## src/rtl/bit_delay_pkg.sv

```systemverilog
// rtl/bit_delay_pkg.sv - shared limits and defaults for the bit delay line
package bit_delay_pkg;

  localparam int unsigned WIDTH_MAX        = 32;
  localparam int unsigned DEPTH_MAX        = 16;
  localparam logic        INIT_VAL_DEFAULT = 1'b0;
  localparam int unsigned VOTE_LEN         = 3;

endpackage

```

## src/rtl/maj3_voter.sv

```systemverilog
// rtl/maj3_voter.sv - three-sample history with 2-of-3 majority (used under BIT_DELAY_MAJORITY_EN)
module maj3_voter
  import bit_delay_pkg::*;
#(
  parameter logic INIT_VAL = INIT_VAL_DEFAULT
) (
  input  logic clock,
  input  logic reset,
  input  logic advance,
  input  logic flush,
  input  logic rx,
  output logic vote
);

  logic [VOTE_LEN-1:0] hist;

  always_ff @(posedge clock or negedge reset) begin
    if (!reset) begin
      hist <= {VOTE_LEN{INIT_VAL}};
    end else if (flush) begin
      hist <= {VOTE_LEN{INIT_VAL}};
    end else if (advance) begin
      hist <= {hist[VOTE_LEN-2:0], rx};
    end
  end

  assign vote = (hist[0] & hist[1]) | (hist[0] & hist[2]) | (hist[1] & hist[2]);

endmodule

```

## src/rtl/bit_delay_line.sv

```systemverilog
// rtl/bit_delay_line.sv - per-channel prescaled delay line with fill tracking and edge pulses
// Optional glitch voter in front of each line: define BIT_DELAY_MAJORITY_EN.
module bit_delay_line
  import bit_delay_pkg::*;
#(
  parameter int unsigned WIDTH    = 1,
  parameter int unsigned DEPTH    = 1,
  parameter logic        INIT_VAL = INIT_VAL_DEFAULT
) (
  input  logic             clock,
  input  logic             reset,
  input  logic             Prescale_EN,
  input  logic             flush,
  input  logic [WIDTH-1:0] rx,
  output logic [WIDTH-1:0] puffer,
  output logic             valid,
  output logic [WIDTH-1:0] edge_fall,
  output logic [WIDTH-1:0] edge_rise
);

`ifdef BIT_DELAY_MAJORITY_EN
  // The voter history adds two enable periods before a sample reaches stage0.
  localparam int unsigned FILL = DEPTH + VOTE_LEN - 1;
`else
  localparam int unsigned FILL = DEPTH;
`endif
  localparam int unsigned CNT_W = $clog2(FILL + 1);

  logic [CNT_W-1:0] fill_cnt;
  logic [WIDTH-1:0] stage_in;
  logic [WIDTH-1:0] tail_next;

  genvar ch;
  generate
    for (ch = 0; ch < WIDTH; ch++) begin : g_ch
      logic stage [DEPTH];

`ifdef BIT_DELAY_MAJORITY_EN
      maj3_voter #(
        .INIT_VAL(INIT_VAL)
      ) u_vote (
        .clock  (clock),
        .reset  (reset),
        .advance(Prescale_EN),
        .flush  (flush),
        .rx     (rx[ch]),
        .vote   (stage_in[ch])
      );
`else
      assign stage_in[ch] = rx[ch];
`endif

      always_ff @(posedge clock or negedge reset) begin
        if (!reset) begin
          for (int k = 0; k < DEPTH; k++) stage[k] <= INIT_VAL;
        end else if (flush) begin
          for (int k = 0; k < DEPTH; k++) stage[k] <= INIT_VAL;
        end else if (Prescale_EN) begin
          stage[0] <= stage_in[ch];
          for (int k = 1; k < DEPTH; k++) stage[k] <= stage[k-1];
        end
      end

      assign puffer[ch] = stage[DEPTH-1];

      // Value the output stage will take on the next enabled edge.
      if (DEPTH == 1) begin : g_short
        assign tail_next[ch] = stage_in[ch];
      end else begin : g_long
        assign tail_next[ch] = stage[DEPTH-2];
      end
    end
  endgenerate

  always_ff @(posedge clock or negedge reset) begin
    if (!reset) begin
      fill_cnt  <= '0;
      edge_fall <= '0;
      edge_rise <= '0;
    end else if (flush) begin
      fill_cnt  <= '0;
      edge_fall <= '0;
      edge_rise <= '0;
    end else begin
      if (Prescale_EN && (fill_cnt != CNT_W'(FILL))) begin
        fill_cnt <= fill_cnt + 1'b1;
      end
      if (Prescale_EN && valid) begin
        edge_fall <= puffer & ~tail_next;
        edge_rise <= ~puffer & tail_next;
      end else begin
        edge_fall <= '0;
        edge_rise <= '0;
      end
    end
  end

  assign valid = (fill_cnt == CNT_W'(FILL));

endmodule
```

## config.mk

```make
export PLATFORM = ihp-sg13g2
export DESIGN_NAME = bit_delay_line
export DESIGN_NICKNAME = d
export VERILOG_FILES = /design/src/rtl/bit_delay_pkg.sv /design/src/rtl/maj3_voter.sv /design/src/rtl/bit_delay_line.sv
export SDC_FILE = /design/constraint.sdc
export NUM_CORES = 1
export LEC_CHECK = 0
export BUFFER_PORTS_ARGS = -buffer_cell sg13g2_buf_2
export CORE_AREA = 18 18 81 84
export CTS_CLUSTER_SIZE = 5
export DETAILED_ROUTE_END_ITERATION = 6
export DIE_AREA = 0 0 99 102
export PLACE_DENSITY = 0.3
export SLEW_MARGIN = 10
export SYNTH_ARGS = -nofsm -noshare
export SYNTH_HDL_FRONTEND = slang
export SYNTH_SLANG_ARGS = --single-unit
```

## constraint.sdc

```tcl
create_clock -name clock -period 0.8 [get_ports clock]
set_clock_uncertainty 0.15 [all_clocks]
set_input_delay 0.16 -clock clock [delete_from_list [all_inputs] [get_ports clock]]
set_output_delay 0.16 -clock clock [all_outputs]
set_load 0.01 [all_outputs]
```

# Word level (Yosys, flattened, before mapping)
# Cells that the tools add are included.
word_totals:
  out_inout_bits: 4
  elab_cells: 22
  regBits: 4
  in_bits: 5
classes:
  bitwise_logic: 5
  n_mux: 8
  reduce_logical: 4
  n_addsub: 1
ops:
  columns: ["cell", "count"]
  rows:
  - ["2-to-1 mux 1 bit", 8]
  - ["nonzero test 2 bit", 2]
  - ["inverter 1 bit", 3]
  - ["bitwise AND 1 bit", 2]
  - ["logical AND 1 bit", 2]
  - ["adder 1 bit (second input constant)", 1]

# Logic depth before layout (Yosys ltp)
# Gate-level depths: netlist (run 1).
logic_depth:
  depth_word: 4
  mapped_depth: 2

# Worst setup path after synthesis (run 1)
# Ideal clock, no wire load.
synth_timing:
  kind: "register -> register"
  start: "reg fill_cnt (netlist: valid)"
  end: "reg edge_fall"
  t_arrival_ps: 373
  setup_ps: 131
  path_stages_with_launch: 3
  path_slack_ps: 146
  synth_period_minus_slack_ps: 654
  path_cell_list: "dfrbpq_1 > nand3b_1 > nor3_1"
synth_via:
  elab_chain_cells: 3
synth_rtl:
  columns: ["item", "line_no", "text"]
  rows:
  - ["from (decl)", "bit_delay_line.sv:29", "logic [CNT_W-1:0] fill_cnt;"]
  - ["from (signal assigned)", "bit_delay_line.sv:86", "fill_cnt <= fill_cnt + 1'b1;"]
  - ["logical AND 1 bit", "bit_delay_line.sv:88", "if (Prescale_EN && valid) begin"]
  - ["2-to-1 mux 1 bit", "bit_delay_line.sv:88", null]
  - ["2-to-1 mux 1 bit", "bit_delay_line.sv:80", "end else if (flush) begin"]
  - ["to (signal assigned)", "bit_delay_line.sv:89", "edge_fall <= puffer & ~tail_next;"]
  - ["to (decl)", "bit_delay_line.sv:17", "output logic [WIDTH-1:0] edge_fall,"]
# No other way between the ends.
# A chain may end at the register's enable or synchronous reset.

# Worst setup path in the final report (run 1)
layout_timing:
  start: "reg g_ch[0].stage (netlist: puffer)"
  end: "out puffer"
layout_rtl:
  columns: ["item", "line_no", "text"]
  rows:
  - ["from (decl)", "bit_delay_line.sv:36", "logic stage [DEPTH];"]
  - ["to (decl)", "bit_delay_line.sv:15", "output logic [WIDTH-1:0] puffer,"]
# No word-level cell between the ends.

==> flow_summary.json, run 1 <==
{
  "status": "completed",
  "slew_headroom_pct": 96.1,
  "grt_pass1_vias": 171,
  "max_cap_viol_count": 0,
  "min_period_ns": 0.737,
  "r2r_start": "valid$_DFFE_PN0P_",
  "synth_nets": 19,
  "p_per_area_mw_per_mm2": 1130,
  "h-tree-depth": 1,
  "cts_tree": "done",
  "wirelength_um": 663,
  "required_ns": 0.49,
  "cts_max_path_buffers": 2,
  "route.detailed.drc": 0,
  "dieArea_mm2": 0.0101,
  "yosysTopAreaCellShare_pct": 70.6,
  "antennaDiodeCount": 0,
  "synthFlopType": "dfrbpq_1",
  "track_usage_pct": 1.14,
  "synthTopCellsByCount": "dfrbpq_1 (4), inv_1 (2), nor2_1 (2), nor3_1 (2)",
  "layoutNonFillerInstCount": 25,
  "yosys_warnings": 1,
  "clkSlewWorstSetupHoldPaths_ns": 0.03,
  "cts_root_buf": "buf_2",
  "netlist_top_cells_area": "dfrbpq_1 (71%), nor3_1 (6.5%), nor2_1 (5.2%)",
  "numPlacedInstances": 22,
  "yosysSeqAreaShare_pct": 70.6,
  "drive_gt1_share_pct": 52.0,
  "wl_per_cell_um": 26.5,
  "fin_nets": 32,
  "first_pass_iters": 2,
  "fp.dieW_um": 99,
  "gr-total-overflow": 0,
  "hp-class": "primary input to register",
  "syn_avg_cell_area_um2": 19.8,
  "start_util_pct": 6.92,
  "grt_max_degree": 5,
  "tap-cell-count": 0,
  "hold_end": "puffer$_DFFE_PN0P_",
  "synth_largest_area_cell": "dfrbpq_1",
  "yosys.cell_count.top_type": "dfrbpq_1",
  "io_pins": 9,
  "critPathKind": "register to primary output",
  "netlist_instances": 14,
  "maxSlewViolCount": 0,
  "cts_sinks": 4,
  "irDropWorstVdd_v": 0.00469,
  "comb_power_share_pct": 5.9,
  "ys_types": 8,
  "critPathBufInv": 1,
  "r2r_end": "edge_fall$_DFF_PN0_",
  "cp_data_arrival_time_ns": 0.43,
  "cts_setup_buffers": 0,
  "worstRegToRegCells": 2,
  "routabilityCongestion": 0.472,
  "seq_power_share_pct": 65.9,
  "worstPathMaxFanout": 4,
  "power.share.switching_pct": 15.1,
  "p_clk_share_pct": 28.3,
  "ys_seq_elements": 4,
  "ant_nets": 0,
  "drt_iter0_markers": 14,
  "die_height_um": 102,
  "fp.coreArea_mm2": 0.00401,
  "port_buffers": 8,
  "drv_fanout": 0,
  "post-place-ws_ns": 0.0622,
  "syn_area_um2": 278,
  "crit_family": "flip-flops",
  "p_leak_nw": 227,
  "worstMarginPinSlew_ns": 0.0982,
  "r2r_setup_slack_ns": 0.12,
  "clock_latency_ns": 0.13,
  "finalCritPeriodShare_pct": 92.1,
  "num_vias": 137,
  "crit_chain": "buf_2",
  "setup.worst_path.start_class": "register",
  "area_delta_synth_final_pct": 37.3,
  "p_int_uw": 366,
  "critical-path-slowest-cell": "dfrbpq_2",
  "tritoncts.num_buffers": 3,
  "tns_ns": 0,
  "antenna_found_initial": 0,
  "switchingPower_uw": 65.1,
  "rsz0062_at_grt": "false",
  "fmax_mhz": 1360,
  "hold_viol_final": 0,
  "setup_violations": 0,
  "fin_ws_ns": 0.0633,
  "hold_depth": 2,
  "min_from": "flush",
  "core.rowCount": 17,
  "cp_slowest_stage_delay_ns": 0.20,
  "viasPerCell": 5.48,
  "grt_pass1_wl_um": 1010,
  "crit_path_end_kind": "primary output"
}
==> state kept, by name, summed over array words and instances, names as in the netlist <==
signal     count
puffer         1
edge_rise      1
edge_fall      1
valid          1
==> worst max path at each step <==
stage,cells after the start,startpoint,to
6_report,1,puffer$_DFFE_PN0P_,puffer
5_1_grt,2,valid$_DFFE_PN0P_,edge_fall$_DFF_PN0_
4_1_cts,1,puffer$_DFFE_PN0P_,puffer
2_1_floorplan,2,valid$_DFFE_PN0P_,edge_fall$_DFF_PN0_
3_3_place_gp,3,flush,edge_fall$_DFF_PN0_
3_5_place_dp,3,flush,edge_fall$_DFF_PN0_
==> metal layers <==
| layer | global-route usage [%] | wire [um] |
|---|---|---|
| Metal5 | 0 | 0 |
| Metal4 | 0 | 0 |
| Metal3 | 3.27 | 518 |
| Metal2 | 0.987 | 144 |
==> per-stage QoR <==
step	hold WS [ns]	area [um^2]	power (mW)	utilization, %
final	0.000889	381	0.432	9.50
after global routing	-0.00315	381	0.448	9.50
after CTS	-0.00491	377	0.433	9.41
after detailed placement	0.136	350	0.310	8.73
after global placement	0.142	350	0.310	8.73
after floorplan	0.0627	278	0.291	-
==> repair_timing <==
action / 4_1_cts / 5_1_grt
endpoints found under the setup margin: 0 / 3
resized for setup: 0 / 2
endpoints found under the hold margin: 2 / 1
==> power by group through the flow <==
stage	registers (mW)	logic [mW]	clock network, mW
CTS	0.282	0.0256	0.125
finish	0.284	0.0253	0.122
global route	0.285	0.0290	0.134
global placement	0.285	0.0255	0
floorplan	0.285	0.00629	0
detailed placement	0.285	0.0253	0
==> cells in the final DEF, fill, tap and decap left out <==
cell type  count
nand2b_1       1
nand2_1        1
dfrbpq_1       2
nor3_1         2
inv_1          2
buf_2         11
nor2_1         2
dfrbpq_2       2
nand3b_1       1
a21oi_1        1
==> cell families after synthesis <==
family	count (synthesis)	share of synthesized area, %
AO/OA/AOI/OAI	1	3.27
buffers and inverters	2	3.92
flip-flops	4	70.6
AND/OR/NAND/NOR	7	22.2
==> cell type report <==
cell class                      instances  area, um^2
Fill cell                             309        3630
Sequential cell                         4         200
Timing Repair Buffer                    8        72.6
Multi-Input combinational cell          8        70.8
Clock buffer                            3        27.2
Inverter                                2        10.9
(Power assumes the default switching activity.)
==> run 2, diff against run 1 <==
==> constraint.sdc (replaced) <==
create_clock -name clock -period 1 [get_ports clock]
set_clock_uncertainty 0.15 [all_clocks]
set_input_delay 0.2 -clock clock [delete_from_list [all_inputs] [get_ports clock]]
set_output_delay 0.2 -clock clock [all_outputs]
set_load 0.01 [all_outputs]
==> flow_summary.json, run 2 (synthesis gave the netlist of run 1 again) <==
{
  "ant_nets": 0,
  "required_ns": 0.65,
  "area_delta_synth_final_pct": 35.9,
  "drive_gt1_share_pct": 44.0,
  "setup.worst_path.start_class": "register",
  "first_pass_iters": 2,
  "numPlacedInstances": 22,
  "route.detailed.drc": 0,
  "critical-path-slowest-cell": "dfrbpq_1",
  "hp-class": "primary input to register",
  "core.rowCount": 17,
  "die_height_um": 102,
  "clkSlewWorstSetupHoldPaths_ns": 0.03,
  "worstPathMaxFanout": 4,
  "tns_ns": 0,
  "p_per_area_mw_per_mm2": 915,
  "grt_pass1_wl_um": 1010,
  "whs_ns": 0.0393,
  "fill_cells": 313,
  "finalCritPeriodShare_pct": 80.2,
  "antenna_found_initial": 0,
  "cts_root_buf": "buf_2",
  "cp_slowest_stage_delay_ns": 0.21,
  "port_buffers": 8,
  "final-seq-area_um2": 196,
  "fp.coreArea_mm2": 0.00401,
  "tritoncts.num_buffers": 3,
  "slew_headroom_pct": 95.9,
  "cts_tree": "done",
  "drt_iter0_markers": 18,
  "critPathBufInv": 1,
  "start_util_pct": 6.92,
  "gr-total-overflow": 0,
  "cts_max_path_buffers": 2,
  "num_vias": 139,
  "p_leak_nw": 226,
  "cp_data_arrival_time_ns": 0.45,
  "setup_violations": 0,
  "place_area_um2": 350,
  "final_cell_mix": "buf_2 (11), dfrbpq_1 (4), inv_1 (2), nor3_1 (2), nor2_1 (2)",
  "rsz0062_at_grt": "false",
  "layoutNonFillerInstCount": 25,
  "io_pins": 9,
  "max_cap_viol_count": 0,
  "critPathKind": "register to primary output",
  "h-tree-depth": 1,
  "worstMarginPinSlew_ns": 0.103,
  "fmax_mhz": 1250,
  "wirelength_um": 669,
  "multi_input_area_um2": 70.8,
  "final_common_cell": "buf_2",
  "status": "completed",
  "crit_chain": "buf_2",
  "stdcell_area_um2": 377,
  "maxSlewViolCount": 0,
  "antennaDiodeCount": 0,
  "grt_max_degree": 5,
  "min_period_ns": 0.802,
  "clock_latency_ns": 0.14,
  "viasPerCell": 5.56,
  "crit_family": "flip-flops",
  "drv_fanout": 0,
  "fp.dieW_um": 99,
  "crit_path_end_kind": "primary output",
  "cts_setup_buffers": 0,
  "hold_buffers": 0,
  "irDropWorstVdd_v": 0.00178,
  "routabilityCongestion": 0.471,
  "grt_pass1_vias": 150,
  "cts_resized": 0,
  "cts_sinks": 4,
  "tap-cell-count": 0,
  "track_usage_pct": 1.13,
  "fin_nets": 32,
  "hold_viol_final": 0,
  "wl_per_cell_um": 26.8,
  "dieArea_mm2": 0.0101
}
[run 2: metal layers]
layer | routed length [um] | global-route usage (%) | vias to the layer above
Metal3 | 510 | 3.20 | 0
Metal2 | 158 | 1.03 | 69
Metal4 | 0 | 0 | 0
Metal1 | - | - | 70
Metal5 | 0 | 0 | -
[run 2: path summary, 6_finish.rpt]
kind	slack, ns	start	depth (start not counted)	endpoint
max reg2reg	0.30	valid$_DFFE_PN0P_	2	edge_rise$_DFF_PN0_
min reg2reg	0.15	puffer$_DFFE_PN0P_	1	edge_rise$_DFF_PN0_
min	0.04	flush	2	puffer$_DFFE_PN0P_
min in group asynchronous	0.11	reset	1	puffer$_DFFE_PN0P_
max in group asynchronous	0.57	reset	1	valid$_DFFE_PN0P_
max	0.20	puffer$_DFFE_PN0P_	1	puffer
[run 2: final cells by class]
cell class	count	area share (%)
multi-input combinational	8	18.8
clock buffer	3	7.21
timing repair buffer	8	19.2
inverter	2	2.88
sequential	4	51.9
[run 2: stage by stage]
| step | util, % | worst slack, ns | power (mW) |
|---|---|---|---|
| after floorplan | - | 0.344 | 0.233 |
| after global placement | 8.73 | 0.210 | 0.248 |
| after detailed placement | 8.73 | 0.219 | 0.248 |
| after CTS | 9.41 | 0.185 | 0.348 |
| after global routing | 9.41 | 0.147 | 0.362 |
| final | 9.41 | 0.198 | 0.345 |
[run 2: power breakdown]
group | switching, mW | total, mW | internal [mW]
Clock | 0.0404 | 0.0991 | 0.0585
Combinational | 0.0108 | 0.0209 | 0.0101
Sequential | 0.00272 | 0.225 | 0.223
[run 2: worst reg2reg max path: cells and delay by family, from the launching register on]
kind | cells | stage delay (ns)
simple gates | 2 | 0.22
flops | 1 | 0.20
